### src/rtl/community_job_sched_if.sv
// Handshake bundle between the job scheduler, its requesters, the result consumer and the
// community-assignment engine. The scheduler connects through the slave modport.
interface community_job_sched_if #(
  parameter int NUM_REQ   = 4,
  parameter int PRECISION = 16
);
  logic [NUM_REQ-1:0]   req;
  logic [NUM_REQ-1:0]   gnt;
  logic                 rsp_valid;
  logic                 rsp_ready;
  logic [2:0]           rsp_id;
  logic [PRECISION-1:0] rsp_modularity;
  logic                 rsp_err;
  logic                 eng_start;
  logic                 eng_done;
  logic [PRECISION-1:0] eng_modularity;
  logic                 busy;
  logic [15:0]          jobs_done;
  logic [7:0]           timeouts;

  modport master (
    output req, rsp_ready, eng_done, eng_modularity,
    input  gnt, rsp_valid, rsp_id, rsp_modularity, rsp_err, eng_start,
           busy, jobs_done, timeouts
  );

  modport slave (
    input  req, rsp_ready, eng_done, eng_modularity,
    output gnt, rsp_valid, rsp_id, rsp_modularity, rsp_err, eng_start,
           busy, jobs_done, timeouts
  );
endinterface

### src/rtl/community_job_sched.sv
// Round-robin scheduler that hands one shared community-assignment engine to NUM_REQ
// requesters, one job at a time, with a run-length watchdog and job/timeout counters.
module community_job_sched #(
  parameter int NUM_REQ        = 4,
  parameter int PRECISION      = 16,
  parameter int TIMEOUT_CYCLES = 65535
) (
  input logic                   clk,
  input logic                   rst,
  community_job_sched_if.slave  bus
);
  localparam int TW = $clog2(TIMEOUT_CYCLES);

  typedef enum logic [2:0] {
    S_IDLE, S_START, S_WAIT, S_RESP, S_RELEASE
  } state_e;

  state_e               state_q, state_d;
  logic [2:0]           rr_ptr_q, rr_ptr_d;
  logic [2:0]           owner_q, owner_d;
  logic [NUM_REQ-1:0]   gnt_q, gnt_d;
  logic [TW-1:0]        timer_q, timer_d;
  logic                 arm_q, arm_d;
  logic                 rsp_valid_q, rsp_valid_d;
  logic [2:0]           rsp_id_q, rsp_id_d;
  logic [PRECISION-1:0] mod_q, mod_d;
  logic                 err_q, err_d;
  logic                 eng_start_q, eng_start_d;
  logic [15:0]          jobs_q, jobs_d;
  logic [7:0]           to_q, to_d;
  logic [2:0]           sel;
  logic                 found;

  // Lowest set request overall, overridden by the lowest one at or after rr_ptr.
  always_comb begin
    found = 1'b0;
    sel   = '0;
    for (int i = NUM_REQ - 1; i >= 0; i--) begin
      if (bus.req[i]) begin
        found = 1'b1;
        sel   = 3'(i);
      end
    end
    for (int i = NUM_REQ - 1; i >= 0; i--) begin
      if (bus.req[i] && (3'(i) >= rr_ptr_q)) sel = 3'(i);
    end
  end

  always_comb begin
    // NOTE: every next-state signal takes its hold value first, so no path leaves one unassigned and no latch is inferred.
    state_d   = state_q;
    rr_ptr_d  = rr_ptr_q;
    owner_d   = owner_q;
    gnt_d     = '0;
    timer_d   = timer_q;
    arm_d     = arm_q;
    rsp_id_d  = rsp_id_q;
    mod_d     = mod_q;
    err_d     = err_q;
    jobs_d    = jobs_q;
    to_d      = to_q;
    unique case (state_q)
      S_IDLE: begin
        if (found) begin
          owner_d  = sel;
          gnt_d    = NUM_REQ'(1) << sel;
          rr_ptr_d = (sel == 3'(NUM_REQ - 1)) ? 3'd0 : sel + 3'd1;
          state_d  = S_START;
        end
      end
      S_START: begin
        timer_d = '0;
        arm_d   = 1'b0;
        state_d = S_WAIT;
      end
      S_WAIT: begin
        timer_d = timer_q + TW'(1);
        if (!bus.eng_done) arm_d = 1'b1;
        // Completion is checked first so it wins over a coincident timeout.
        if (arm_q && bus.eng_done) begin
          mod_d    = bus.eng_modularity;
          err_d    = 1'b0;
          rsp_id_d = owner_q;
          state_d  = S_RESP;
        end else if (timer_q == TW'(TIMEOUT_CYCLES - 1)) begin
          mod_d    = '0;
          err_d    = 1'b1;
          rsp_id_d = owner_q;
          to_d     = (to_q == 8'hFF) ? to_q : to_q + 8'd1;
          state_d  = S_RESP;
        end
      end
      S_RESP: begin
        if (rsp_valid_q && bus.rsp_ready) begin
          if (!err_q) jobs_d = jobs_q + 16'd1;
          state_d = S_RELEASE;
        end
      end
      S_RELEASE: state_d = S_IDLE;
      default:   state_d = S_IDLE;
    endcase
    eng_start_d = (state_d == S_START) || (state_d == S_WAIT) || (state_d == S_RESP);
    rsp_valid_d = (state_d == S_RESP);
  end

  always_ff @(posedge clk) begin
    // NOTE: state registers use non-blocking assignments so every flop samples pre-edge values.
    if (rst) begin
      state_q     <= S_IDLE;
      rr_ptr_q    <= '0;
      owner_q     <= '0;
      gnt_q       <= '0;
      timer_q     <= '0;
      arm_q       <= 1'b0;
      rsp_valid_q <= 1'b0;
      rsp_id_q    <= '0;
      mod_q       <= '0;
      err_q       <= 1'b0;
      eng_start_q <= 1'b0;
      jobs_q      <= '0;
      to_q        <= '0;
    end else begin
      state_q     <= state_d;
      rr_ptr_q    <= rr_ptr_d;
      owner_q     <= owner_d;
      gnt_q       <= gnt_d;
      timer_q     <= timer_d;
      arm_q       <= arm_d;
      rsp_valid_q <= rsp_valid_d;
      rsp_id_q    <= rsp_id_d;
      mod_q       <= mod_d;
      err_q       <= err_d;
      eng_start_q <= eng_start_d;
      jobs_q      <= jobs_d;
      to_q        <= to_d;
    end
  end

  assign bus.gnt            = gnt_q;
  assign bus.rsp_valid      = rsp_valid_q;
  assign bus.rsp_id         = rsp_id_q;
  assign bus.rsp_modularity = mod_q;
  assign bus.rsp_err        = err_q;
  assign bus.eng_start      = eng_start_q;
  assign bus.busy           = (state_q != S_IDLE);
  assign bus.jobs_done      = jobs_q;
  assign bus.timeouts       = to_q;
endmodule

### src/flat_wrapper.sv
// flat-port wrapper written by rule: the top's interface ports become plain ports
module community_job_sched_flat 
#(
  parameter int NUM_REQ        = 4,
  parameter int PRECISION      = 16,
  parameter int TIMEOUT_CYCLES = 65535
)
  (clk, rst, bus_req, bus_rsp_ready, bus_eng_done, bus_eng_modularity, bus_gnt, bus_rsp_valid, bus_rsp_id, bus_rsp_modularity, bus_rsp_err, bus_eng_start, bus_busy, bus_jobs_done, bus_timeouts);
  community_job_sched_if #(.NUM_REQ(NUM_REQ), .PRECISION(PRECISION)) bus_i ();
  input logic clk;
  input logic rst;
  input wire logic [$bits(bus_i.req)-1:0] bus_req;
  input wire logic [$bits(bus_i.rsp_ready)-1:0] bus_rsp_ready;
  input wire logic [$bits(bus_i.eng_done)-1:0] bus_eng_done;
  input wire logic [$bits(bus_i.eng_modularity)-1:0] bus_eng_modularity;
  output wire logic [$bits(bus_i.gnt)-1:0] bus_gnt;
  output wire logic [$bits(bus_i.rsp_valid)-1:0] bus_rsp_valid;
  output wire logic [$bits(bus_i.rsp_id)-1:0] bus_rsp_id;
  output wire logic [$bits(bus_i.rsp_modularity)-1:0] bus_rsp_modularity;
  output wire logic [$bits(bus_i.rsp_err)-1:0] bus_rsp_err;
  output wire logic [$bits(bus_i.eng_start)-1:0] bus_eng_start;
  output wire logic [$bits(bus_i.busy)-1:0] bus_busy;
  output wire logic [$bits(bus_i.jobs_done)-1:0] bus_jobs_done;
  output wire logic [$bits(bus_i.timeouts)-1:0] bus_timeouts;
  assign bus_i.req = bus_req;
  assign bus_i.rsp_ready = bus_rsp_ready;
  assign bus_i.eng_done = bus_eng_done;
  assign bus_i.eng_modularity = bus_eng_modularity;
  assign bus_gnt = bus_i.gnt;
  assign bus_rsp_valid = bus_i.rsp_valid;
  assign bus_rsp_id = bus_i.rsp_id;
  assign bus_rsp_modularity = bus_i.rsp_modularity;
  assign bus_rsp_err = bus_i.rsp_err;
  assign bus_eng_start = bus_i.eng_start;
  assign bus_busy = bus_i.busy;
  assign bus_jobs_done = bus_i.jobs_done;
  assign bus_timeouts = bus_i.timeouts;
  community_job_sched #(.NUM_REQ(NUM_REQ), .PRECISION(PRECISION), .TIMEOUT_CYCLES(TIMEOUT_CYCLES)) u_core (.clk(clk), .rst(rst), .bus(bus_i));
endmodule
### config.mk
export PLATFORM = asap7
export DESIGN_NAME = community_job_sched_flat
export DESIGN_NICKNAME = d
export VERILOG_FILES = /design/src/rtl/community_job_sched_if.sv /design/src/rtl/community_job_sched.sv /design/src/flat_wrapper.sv
export SDC_FILE = /design/constraint.sdc
export NUM_CORES = 1
export LEC_CHECK = 0
export BUFFER_PORTS_ARGS = -buffer_cell BUFx4_ASAP7_75t_R
export CORE_UTILIZATION = 56
export CORNER = BC
export DETAILED_ROUTE_END_ITERATION = 8
export MAX_ROUTING_LAYER = M5
export PLACE_DENSITY = 0.81
export REMOVE_ABC_BUFFERS = 1
export SLEW_MARGIN = 20
export SYNTH_ARGS = -nofsm -noshare
export SYNTH_HDL_FRONTEND = slang
export SYNTH_SLANG_ARGS = --single-unit
### constraint.sdc
# times in ps, capacitances in fF
create_clock -name clk -period 280 [get_ports clk]
set_input_delay 0 -clock clk [delete_from_list [all_inputs] [get_ports clk]]
set_output_delay 0 -clock clk [all_outputs]
set_load 1 [all_outputs]
==> impl_results.rst, run 1 <==
.. list-table::
   :header-rows: 1

   * - Metric
     - Value
   * - Run status
     - completed
   * - PD cells
     - 17100 nW/µm²
   * - Cell with the largest stage delay on the worst path
     - OR4x1
   * - Ys async rst share
     - 0%
   * - Detailed-routed wire length on M3
     - 477 µm
   * - GR Overflow Total
     - 0
   * - Max-Cap Viols
     - 0
   * - Initial standard-cell utilization of the core
     - 57.5%
   * - Yosys top cell area share
     - 40.8%
   * - ANT cells
     - 0
   * - Placement row count
     - 35
   * - Number of iterations in the first detailed-routing pass
     - 3
   * - Maximum cell stage delay along the critical path
     - 59 ps
   * - Number of buffers created by CTS
     - 9
   * - Peak VDD IR
     - 0.00672 V
   * - Relative slew margins
     - 68.1%
   * - Skew final
     - 4.68 ps
   * - Number of buffers and inverters on the critical path
     - 1
   * - Total routing resource utilization after global routing
     - 11.7%
   * - Final worst path period share
     - 84.3%
   * - Clock edge transition at the registers on the reported setup and hold paths
     - 25 ps
   * - Crit path launch type
     - flip-flop
   * - Wire length of the first global-routing pass
     - 1640 µm
   * - Clock Sink Count
     - 73
   * - Distinct cells, synth
     - 34
   * - Post-detailed-route DRC marker count
     - 0
   * - Maximum buffer depth of the clock tree
     - 2
   * - Die Height
     - 11.7 µm
   * - Area grow syn2layout
     - 24.2%
   * - Clock group share of total power
     - 34.2%
   * - Part of the power in registers
     - 42.1%
   * - P_leak
     - 42.1 nW
   * - Count of H-tree levels built during CTS
     - 3
   * - Placeable Area
     - 90.8 µm²
   * - Number of I/O port buffers
     - 73
   * - Boundary pin count
     - 75
   * - Cell with the most instances on the worst path
     - OR4x1
   * - Top cells by count, synth
     - INVx1, DFFHQNx1, AND3x1
   * - CTS tree
     - built
   * - Total of warnings raised by yosys
     - 1
   * - Quantity of gates resized following cts
     - 0
   * - Dominant delay contributor by cell family on the critical path
     - simple AND/OR/NAND/NOR gates
   * - Crit Path Class
     - flip-flop to flip-flop
   * - Cell Int Power
     - 0.812 mW
   * - Vias per std cell
     - 6.59
   * - Hold Violations, Final
     - 0
   * - Crit path cell chain
     - OR4x1 -> OR5x1 -> OR4x1 -> BUFx3 -> AND3x1
   * - Final count of pins violating max slew
     - 0
   * - Hold Slack
     - 2.94 ps
   * - Die area
     - 136 µm²
   * - Fillers
     - 434
   * - Routed len/inst
     - 1.66 µm
   * - Post-Synthesis Cells
     - 420
   * - Yosys reg bits
     - 73
   * - Time the final worst path needs with I/O delays and setup
     - 236 ps
   * - Sequential cell area fraction in the yosys report
     - 40.8%
   * - Highest net fanout along the worst path
     - 16
   * - Most common flop cell mapped by yosys
     - DFFHQNx1
   * - Vias in the first global route
     - 3738
   * - Post-detailed-route count of antenna-violating nets
     - 0
   * - HPWL after detailed placement
     - 704 µm
   * - Utilization after layout
     - 71.4%
   * - Fraction of power spent switching nets
     - 26.8%
   * - Clock Latency Late Sink
     - 47 ps
   * - Pin count of the biggest net entering global routing
     - 44
   * - Die span in x
     - 11.7 µm
   * - Cell area after synthesis
     - 52.2 µm²
   * - Unrepaired setup endpoints after global routing
     - no
   * - Fmax
     - 4240 MHz
   * - Root cell of the clock tree
     - BUFx2
   * - Arrival time at the worst endpoint
     - 282 ps
   * - Final wirelength
     - 978 µm
   * - Routed length on M2
     - 387 µm
   * - Length of routed M4 wiring
     - 81 µm
   * - Cell type contributing the most total cell area after synthesis
     - DFFHQNx1
   * - # nets final
     - 538
   * - Final Wtd Congestion
     - 0.566
   * - Path type of the worst min-delay path
     - primary input to flip-flop
   * - Required time of the critical path
     - 326 ps
   * - Final sum of negative setup slack
     - 0 ps
   * - Power after layout
     - 1.11 mW
   * - Worst Setup End Kind
     - flip-flop
   * - Pin slew with the least headroom to its limit
     - 102 ps
   * - Post-Syn Area per Cell
     - 0.124 µm²
   * - Final setup violating endpoints
     - 0
   * - Most numerous cell in the Yosys netlist
     - INVx1
   * - Vias
     - 3884
   * - Top cells by area in the synthesized netlist
     - DFFHQNx1, INVx1, AND3x1
   * - Share of layout cells above drive strength 1
     - 37.0%
   * - Part of the total power dissipated in combinational logic
     - 23.7%
   * - DRC marker count from the first detailed-route iteration
     - 67
   * - Switching component of the power
     - 0.297 mW
## cell type report
type | count | area [µm²] | share of cell area (%)
multi-input combinational | 252 | 26.0 | 40.1
sequential | 73 | 21.3 | 32.8
timing repair buffer | 103 | 9.68 | 14.9
inverter | 74 | 3.24 | 4.99
clock buffer | 16 | 2.54 | 3.91
tap | 70 | 2.04 | 3.15
tie | 1 | 0.0437 | 0.0675
## sequential cells by signal, indices dropped and copies added (netlist names)
name,count
u_core.bus.eng_start,1
u_core.owner_q,2
u_core.state_q,3
u_core.arm_q,1
u_core.bus.rsp_id,2
u_core.bus.rsp_valid,1
u_core.bus.gnt,4
u_core.bus.rsp_modularity,16
u_core.bus.jobs_done,16
u_core.rr_ptr_q,2
u_core.timer_q,16
u_core.bus.rsp_err,1
u_core.bus.timeouts,8
## worst paths after layout
check | cells past startpoint | endpoint | startpoint | slack [ps]
worst max register to register | 5 | u_core.bus.rsp_modularity[7] | u_core.timer_q[13] | 44
worst max-delay path | 5 | u_core.bus.rsp_modularity[7] | u_core.timer_q[13] | 44
worst min-delay path | 4 | u_core.bus.gnt[3] | bus_req[3] | 3
worst min register to register | 1 | u_core.owner_q[1] | u_core.owner_q[1] | 37
## cell usage in the layout (no fill, tap or decap), drive strengths merged, types with 12 or more instances in the layout
cell type	count
DFFHQN	73
INV	74
BUF	119
OAI21	15
OR3	23
AND3	36
AND2	33
OR4	23
OR2	12
AO21	30
## kinds of logic (layout without fill, tap and decap cells)
family	Yosys count	count (layout)	synth area share, %
AND/OR/NAND/NOR	160	160	28.6
other	1	1	0.0838
buffers and inverters	94	193	9.30
XOR/XNOR	14	14	4.30
AO/OA/AOI/OAI	78	78	17.0
flip-flops	73	73	40.8
## through the flow
step	worst slack [ps]	cell area, µm²	std cells
after floorplan	31.8	50.6	400
after global placement	44.0	60.3	546
after detailed placement	42.1	60.3	546
after CTS	44.6	64.8	589
after global routing	38.2	64.8	589
final	43.9	64.8	589
## tightest hold or removal path, cell delays in order
cell and delay (ps):
BUFx4 16, AO21x1 13, OA22x2 20, AND3x1 13
## metal layers
layer / GRT usage, % / up-vias / part of all wire, %
M1: - / 1598 / -
M2: 20.4 / 2048 / 40
M3: 18.1 / 199 / 49
M4: 2.22 / 39 / 8.3
M5: 2.97 / 0 / 3.2
M6: - / 0 / 0
M7: - / - / 0
## power by group through the flow
stage                     clock network [mW]  logic [mW]  registers [mW]
after CTS                              0.381       0.262           0.467
after floorplan                            0       0.184           0.486
after detailed placement                   0       0.250           0.483
after global routing                   0.392       0.274           0.469
after global placement                     0       0.247           0.483
final                                  0.380       0.262           0.467
## repair_timing
action / 4_1_cts / 5_1_grt
hold buffers: 27 / 0
hold endpoints to repair: 37 / 0
setup buffers: 0 / 0
Power figures use the tool's default switching activity.
==> run 2: changes to the inputs <==
==> constraint.sdc (replaced) <==
# times in ps, capacitances in fF
create_clock -name clk -period 248 [get_ports clk]
set_input_delay 0 -clock clk [delete_from_list [all_inputs] [get_ports clk]]
set_output_delay 0 -clock clk [all_outputs]
set_load 1 [all_outputs]
==> impl_results.rst, run 2 (synthesized netlist as in run 1, its figures left out) <==
.. list-table::
   :header-rows: 1

   * - Metric
     - Value
   * - Highest net fanout along the worst path
     - 29 (+13)
   * - Number of buffers created by CTS
     - 9 (unchanged)
   * - HPWL after detailed placement
     - 702 µm (-0.34%)
   * - Die span in x
     - 11.7 µm (unchanged)
   * - Vias per std cell
     - 6.49 (-1.6%)
   * - Initial standard-cell utilization of the core
     - 57.5% (unchanged)
   * - Time the final worst path needs with I/O delays and setup
     - 222 ps (-14.4 ps)
   * - Worst Setup End Kind
     - flip-flop
   * - Final worst setup slack
     - 26.3 ps (-17.6 ps)
   * - Post-detailed-route count of antenna-violating nets
     - 0 (unchanged)
   * - Crit path cell chain
     - OR4x1 -> OR5x1 -> OR4x1 -> BUFx6f -> OR3x1 -> AOI21x1
   * - Vias
     - 3887 (+0.077%)
   * - Wire length of the first global-routing pass
     - 1660 µm (+1.0%)
   * - Number of buffers and inverters on the critical path
     - 1 (unchanged)
   * - Cell with the largest stage delay on the worst path
     - DFFHQNx1
   * - Peak VDD IR
     - 0.00694 V (+3.2%)
   * - Crit path launch type
     - flip-flop
   * - Register Area
     - 21.3 µm² (unchanged)
   * - ANT cells
     - 0 (unchanged)
   * - Final worst path period share
     - 89.4% (+5.1 points)
   * - Pin slew with the least headroom to its limit
     - 95.3 ps (-6.86 ps)
   * - Share of layout cells above drive strength 1
     - 38.2% (+1.2 points)
   * - Relative slew margins
     - 70.2% (+2.1 points)
   * - Pin count of the biggest net entering global routing
     - 44 (unchanged)
   * - Final Wtd Congestion
     - 0.564 (-0.19%)
   * - Number of I/O port buffers
     - 73 (unchanged)
   * - Post-detailed-route DRC marker count
     - 0 (unchanged)
   * - Boundary pin count
     - 75 (unchanged)
   * - Area of the multi-input gates
     - 26.0 µm² (unchanged)
   * - Crit Path Class
     - flip-flop to flip-flop
   * - Placeable Area
     - 90.8 µm² (unchanged)
   * - Count of H-tree levels built during CTS
     - 3 (unchanged)
   * - DRC marker count from the first detailed-route iteration
     - 112 (+67%)
   * - Total routing resource utilization after global routing
     - 11.9% (+0.17 points)
   * - PD cells
     - 18400 nW/µm² (+7.4%)
   * - Hold Buf Count CTS
     - 28 (+3.7%)
   * - Run status
     - completed
   * - Die area
     - 136 µm² (unchanged)
   * - Top library cells by usage in the layout, fill and taps aside
     - INVx1, BUFx4, DFFHQNx1
   * - Final wirelength
     - 990 µm (+1.2%)
   * - Max-Cap Viols
     - 0 (unchanged)
   * - Dominant delay contributor by cell family on the critical path
     - simple AND/OR/NAND/NOR gates
   * - GR Overflow Total
     - 0 (unchanged)
   * - Clock Sink Count
     - 73 (unchanged)
   * - Root cell of the clock tree
     - BUFx2
   * - Cell with the most instances on the worst path
     - OR4x1
   * - Maximum cell stage delay along the critical path
     - 52 ps (-7 ps)
   * - Most heavily used metal layer in global routing
     - M2
   * - Skew final
     - 4.33 ps (-0.346 ps)
   * - # nets final
     - 548 (+1.9%)
   * - Clock edge transition at the registers on the reported setup and hold paths
     - 30 ps (+5 ps)
   * - Most frequent standard cell in the layout excluding fill and tap cells
     - INVx1
   * - Final setup violating endpoints
     - 0 (unchanged)
   * - Fillers
     - 425 (-2.1%)
   * - Hold Violations, Final
     - 0 (unchanged)
   * - Final count of pins violating max slew
     - 0 (unchanged)
   * - Unrepaired setup endpoints after global routing
     - no
   * - Fmax
     - 4510 MHz (+6.5%)
   * - Buffer count from post-CTS setup fixing
     - 0 (unchanged)
   * - Arrival time at the worst endpoint
     - 257 ps (-26 ps)
   * - Area grow syn2layout
     - 25.2%
   * - Maximum buffer depth of the clock tree
     - 2 (unchanged)
   * - Power after layout
     - 1.20 mW (+8.3%)
   * - M2 global-route usage
     - 20.9% (+0.44 points)
   * - Routed len/inst
     - 1.65 µm (-0.46%)
   * - Clock Latency Late Sink
     - 48 ps (about the same)
   * - Post-Place Worst Slack
     - 27.5 ps (-14.6 ps)
   * - Final sum of negative setup slack
     - 0 ps (unchanged)
   * - M3 usage
     - 18.0% (-0.090 points)
   * - M4 layer usage reported by global route
     - 2.45% (+0.24 points)
   * - Placement row count
     - 35 (unchanged)
   * - Required time of the critical path
     - 283 ps (-43 ps)
   * - Vias in the first global route
     - 3730 (-0.21%)
   * - P_leak
     - 43.1 nW (+2.4%)
   * - Path type of the worst min-delay path
     - primary input to flip-flop
   * - Quantity of gates resized following cts
     - 0 (unchanged)
   * - CTS tree
     - built
   * - Die Height
     - 11.7 µm (unchanged)
   * - Number of iterations in the first detailed-routing pass
     - 4 (+1)
run 2: cell count changes in the layout (fill, tap and decap cells not counted):
cell and change:
BUFx12 -3, BUFx2 +1, BUFx3 +7, BUFx4f +1, BUFx6f +1, INVx3 +1, INVx5 +2
run 2: area by class of cell:
type	instances	area share [%]
Tap cell	70	3.12
Tie cell	1	0.0669
Clock buffer	13	2.88
Timing Repair Buffer	113	16.2
Inverter	74	4.95
Multi-Input combinational cell	252	39.8
Sequential cell	73	32.6
Clock inverter	3	0.424
run 2: stage by stage:
step / cell area, µm² / utilization [%] / hold slack (ps) / instances
global placement: 61.1 / 67.3 / 21.2 / 554
global route: 65.4 / 72.0 / 0.410 / 599
finish: 65.4 / 72.0 / 2.71 / 599
floorplan: 50.6 / - / -5.27 / 400
CTS: 65.3 / 71.9 / 0.148 / 598
detailed placement: 61.1 / 67.3 / 21.5 / 554
run 2: final timing paths:
check,from,endpoint,slack (ps),depth (start not counted)
worst min register to register,u_core.owner_q[1],u_core.owner_q[1],37,1
worst max-delay path,u_core.timer_q[11],u_core.bus.timeouts[7],26,6
worst min-delay path,bus_rsp_ready,u_core.state_q[1],3,4
worst max register to register,u_core.timer_q[11],u_core.bus.timeouts[7],26,6
run 2: per-layer routing:
metal	wire, µm	share of wire [%]
M2	401	41
M3	469	47
M4	86	8.7
M5	32	3.2
M6	0	0
M7	0	0
run 2: power breakdown:
part	total (mW)	switching, mW	internal (mW)
sequential	0.522	0.0228	0.500
combinational	0.305	0.152	0.153
clock	0.373	0.172	0.202
total	1.20	0.346	0.854
run 2: worst reg2reg max path: stages, from the launching register on:
cell	delay [ps]
DFFHQNx1	52
OR4x1	29
OR5x1	38
OR4x1	31
BUFx6f	20
OR3x1	30
AOI21x1	9
==> run 3: changes to the inputs <==
--- a/config.mk
+++ b/config.mk
@@ -8,6 +8,7 @@
 export BUFFER_PORTS_ARGS = -buffer_cell BUFx4_ASAP7_75t_R
 export CORE_UTILIZATION = 56
 export CORNER = BC
+export CTS_CLUSTER_DIAMETER = 20
 export DETAILED_ROUTE_END_ITERATION = 8
 export MAX_ROUTING_LAYER = M5
 export PLACE_DENSITY = 0.81
==> constraint.sdc (replaced) <==
# times in ps, capacitances in fF
create_clock -name clk -period 248 [get_ports clk]
set_input_delay 12.4 -clock clk [delete_from_list [all_inputs] [get_ports clk]]
set_output_delay 12.4 -clock clk [all_outputs]
set_load 1 [all_outputs]
==> impl_results.rst, run 3 (synthesized netlist as in run 1, its figures left out) <==
.. list-table::
   :header-rows: 1

   * - Metric
     - Value
   * - Final wirelength
     - 971 µm (-1.9%)
   * - Top library cells by usage in the layout, fill and taps aside
     - INVx1, BUFx4, DFFHQNx1
   * - Time the final worst path needs with I/O delays and setup
     - 219 ps (-2.71 ps)
   * - Cell with the largest stage delay on the worst path
     - DFFHQNx1
   * - Required time of the critical path
     - 283 ps (about the same)
   * - Post-detailed-route DRC marker count
     - 0 (unchanged)
   * - Unrepaired setup endpoints after global routing
     - no
   * - Cell Int Power
     - 0.761 mW (-11%)
   * - Vias in the first global route
     - 3676 (-1.4%)
   * - Worst Hold Path Cells
     - 4 (unchanged)
   * - Run status
     - completed
   * - R2R Setup Slk
     - 29 ps (+3 ps)
   * - Relative slew margins
     - 69.9% (-0.32 points)
   * - Skew final
     - 3.82 ps (-0.507 ps)
   * - Post-Place Worst Slack
     - 28.0 ps (+0.490 ps)
   * - Path type of the worst min-delay path
     - primary input to flip-flop
   * - Placeable Area
     - 90.8 µm² (unchanged)
   * - Hold Path Sink
     - u_core.arm_q
   * - ANT cells
     - 0 (unchanged)
   * - Part of the total power dissipated in combinational logic
     - 27.4% (+2.0 points)
   * - P_leak
     - 41.3 nW (-4.1%)
   * - Root cell of the clock tree
     - BUFx2
   * - Length of routed M4 wiring
     - 80 µm (-7.0%)
   * - Number of I/O port buffers
     - 73 (unchanged)
   * - Utilization after layout
     - 69.4% (-2.6 points)
   * - Total routing resource utilization after global routing
     - 11.6% (-0.24 points)
   * - Part of the power in registers
     - 47.9% (+4.4 points)
   * - Maximum buffer depth of the clock tree
     - 2 (unchanged)
   * - Die area
     - 136 µm² (unchanged)
   * - Wire length of the first global-routing pass
     - 1620 µm (-2.4%)
   * - Pin slew with the least headroom to its limit
     - 96.4 ps (+1.03 ps)
   * - Clock group share of total power
     - 24.7% (-6.4 points)
   * - Crit path launch type
     - flip-flop
   * - Fraction of power spent switching nets
     - 30.1% (+1.2 points)
   * - Hold Slack
     - 3.87 ps (+1.16 ps)
   * - Routed length on M2
     - 401 µm (unchanged)
   * - Share of layout cells above drive strength 1
     - 35.4% (-2.8 points)
   * - DRC marker count from the first detailed-route iteration
     - 106 (-5.4%)
   * - Number of buffers and inverters on the critical path
     - 1 (unchanged)
   * - Highest net fanout along the worst path
     - 29 (unchanged)
   * - # nets final
     - 525 (-4.2%)
   * - Crit path cell chain
     - OR4x1 -> OR5x1 -> OR4x1 -> BUFx6f -> OR3x1 -> AOI21x1
   * - Fmax
     - 4570 MHz (+1.2%)
   * - Max-Cap Viols
     - 0 (unchanged)
   * - HPWL after detailed placement
     - 719 µm (+2.4%)
   * - Die Height
     - 11.7 µm (unchanged)
   * - PD cells
     - 17300 nW/µm² (-6.0%)
   * - Number of buffers created by CTS
     - 9 (unchanged)
   * - GR Overflow Total
     - 0 (unchanged)
   * - Arrival time at the worst endpoint
     - 254 ps (-3 ps)
   * - Clock Latency Late Sink
     - 46 ps (about the same)
   * - Final Wtd Congestion
     - 0.577 (+2.3%)
   * - Dominant delay contributor by cell family on the critical path
     - simple AND/OR/NAND/NOR gates
   * - Placement row count
     - 35 (unchanged)
   * - Count of H-tree levels built during CTS
     - 3 (unchanged)
   * - Worst r2r path cells
     - 6 (unchanged)
   * - Most frequent standard cell in the layout excluding fill and tap cells
     - INVx1
   * - Crit Path Class
     - flip-flop to flip-flop
   * - Detailed-routed wire length on M3
     - 459 µm (-2.1%)
   * - Final worst setup slack
     - 29.0 ps (+2.71 ps)
   * - Clock edge transition at the registers on the reported setup and hold paths
     - 25 ps (-5 ps)
   * - Area grow syn2layout
     - 20.8%
   * - Initial standard-cell utilization of the core
     - 57.5% (unchanged)
   * - Power after layout
     - 1.09 mW (-9.3%)
   * - Die span in x
     - 11.7 µm (unchanged)
   * - Number of iterations in the first detailed-routing pass
     - 3 (-1)
   * - Worst Setup End Kind
     - flip-flop
   * - CTS tree
     - built
   * - Vias
     - 3767 (-3.1%)
   * - Final worst path period share
     - 88.3% (-1.1 points)
   * - Final setup violating endpoints
     - 0 (unchanged)
   * - Post-detailed-route count of antenna-violating nets
     - 0 (unchanged)
   * - Final sum of negative setup slack
     - 0 ps (unchanged)
   * - Routed len/inst
     - 1.69 µm (+2.0%)
   * - Maximum cell stage delay along the critical path
     - 50 ps (about the same)
   * - Boundary pin count
     - 75 (unchanged)
   * - Hold Violations, Final
     - 0 (unchanged)
   * - Hold Path Origin
     - bus_eng_done
   * - Final count of pins violating max slew
     - 0 (unchanged)
   * - RR Startpoint
     - u_core.timer_q[11]
   * - Vias per std cell
     - 6.54 (+0.78%)
   * - Switching component of the power
     - 0.327 mW (-5.5%)
   * - Cell with the most instances on the worst path
     - OR4x1
   * - Clock Sink Count
     - 73 (unchanged)
   * - Terminus of the critical flop-to-flop path
     - u_core.bus.timeouts[7]
   * - Pin count of the biggest net entering global routing
     - 33 (-25%)
   * - Peak VDD IR
     - 0.00579 V (-17%)
-- run 3: how the worst max path moves through the flow --
stage | to | cells past startpoint | slack [ps] | start
6_report | u_core.bus.timeouts[7] | 6 | 29 | u_core.timer_q[11]
5_1_grt | u_core.bus.timeouts[7] | 6 | 24 | u_core.timer_q[11]
4_1_cts | u_core.timer_q[15] | 5 | 31 | u_core.timer_q[7]
3_5_place_dp | u_core.bus.jobs_done[13] | 5 | 28 | u_core.bus.jobs_done[1]
3_3_place_gp | u_core.bus.jobs_done[13] | 5 | 32 | u_core.bus.jobs_done[3]
2_1_floorplan | u_core.bus.timeouts[5] | 5 | -0.2 | u_core.timer_q[13]
-- run 3: per-layer routing --
metal | GRT usage, % | share of wire, %
M2 | 20.7 | 41
M4 | 3.02 | 8.2
M7 | - | 0
M5 | 2.60 | 3.1
M3 | 17.4 | 47
M6 | - | 0
-- run 3: power by group through the flow --
| stage | Clock (mW) | Combinational, mW | Sequential, mW |
|---|---|---|---|
| after floorplan | 0 | 0.208 | 0.549 |
| after global placement | 0 | 0.291 | 0.540 |
| after detailed placement | 0 | 0.294 | 0.540 |
| after CTS | 0.273 | 0.297 | 0.522 |
| after global routing | 0.287 | 0.310 | 0.524 |
| final | 0.268 | 0.298 | 0.522 |
-- run 3: worst reg2reg max path, delay by kind of cell (launching register included) --
kind,cells,stage delay [ps]
AND/OR/NAND/NOR,4,128
flip-flops,1,50
buffers and inverters,1,22
AO/OA/AOI/OAI,1,9
-- run 3: layout make-up --
cell class | count | area, µm²
well taps | 70 | 2.04
multi-input cells | 252 | 26.0
repair buffers | 90 | 8.97
clock inverters | 1 | 0.0729
flip-flops and latches | 73 | 21.3
inverters | 74 | 3.24
clock buffers | 15 | 1.39
tie cells | 1 | 0.0437
fillers | 465 | 27.8
-- run 3: timing repair --
action / CTS / global route
endpoints found under the hold margin: 13 / 2
setup buffers: 0 / 0
hold buffers: 4 / 2
gates resized for setup: 0 / 0
-- run 3: metrics by stage --
stage                     instances  area [µm²]
after floorplan                 400        50.6
after global placement          554        61.1
after detailed placement        554        61.1
after CTS                       574        62.9
after global routing            576        63.0
final                           576        63.0
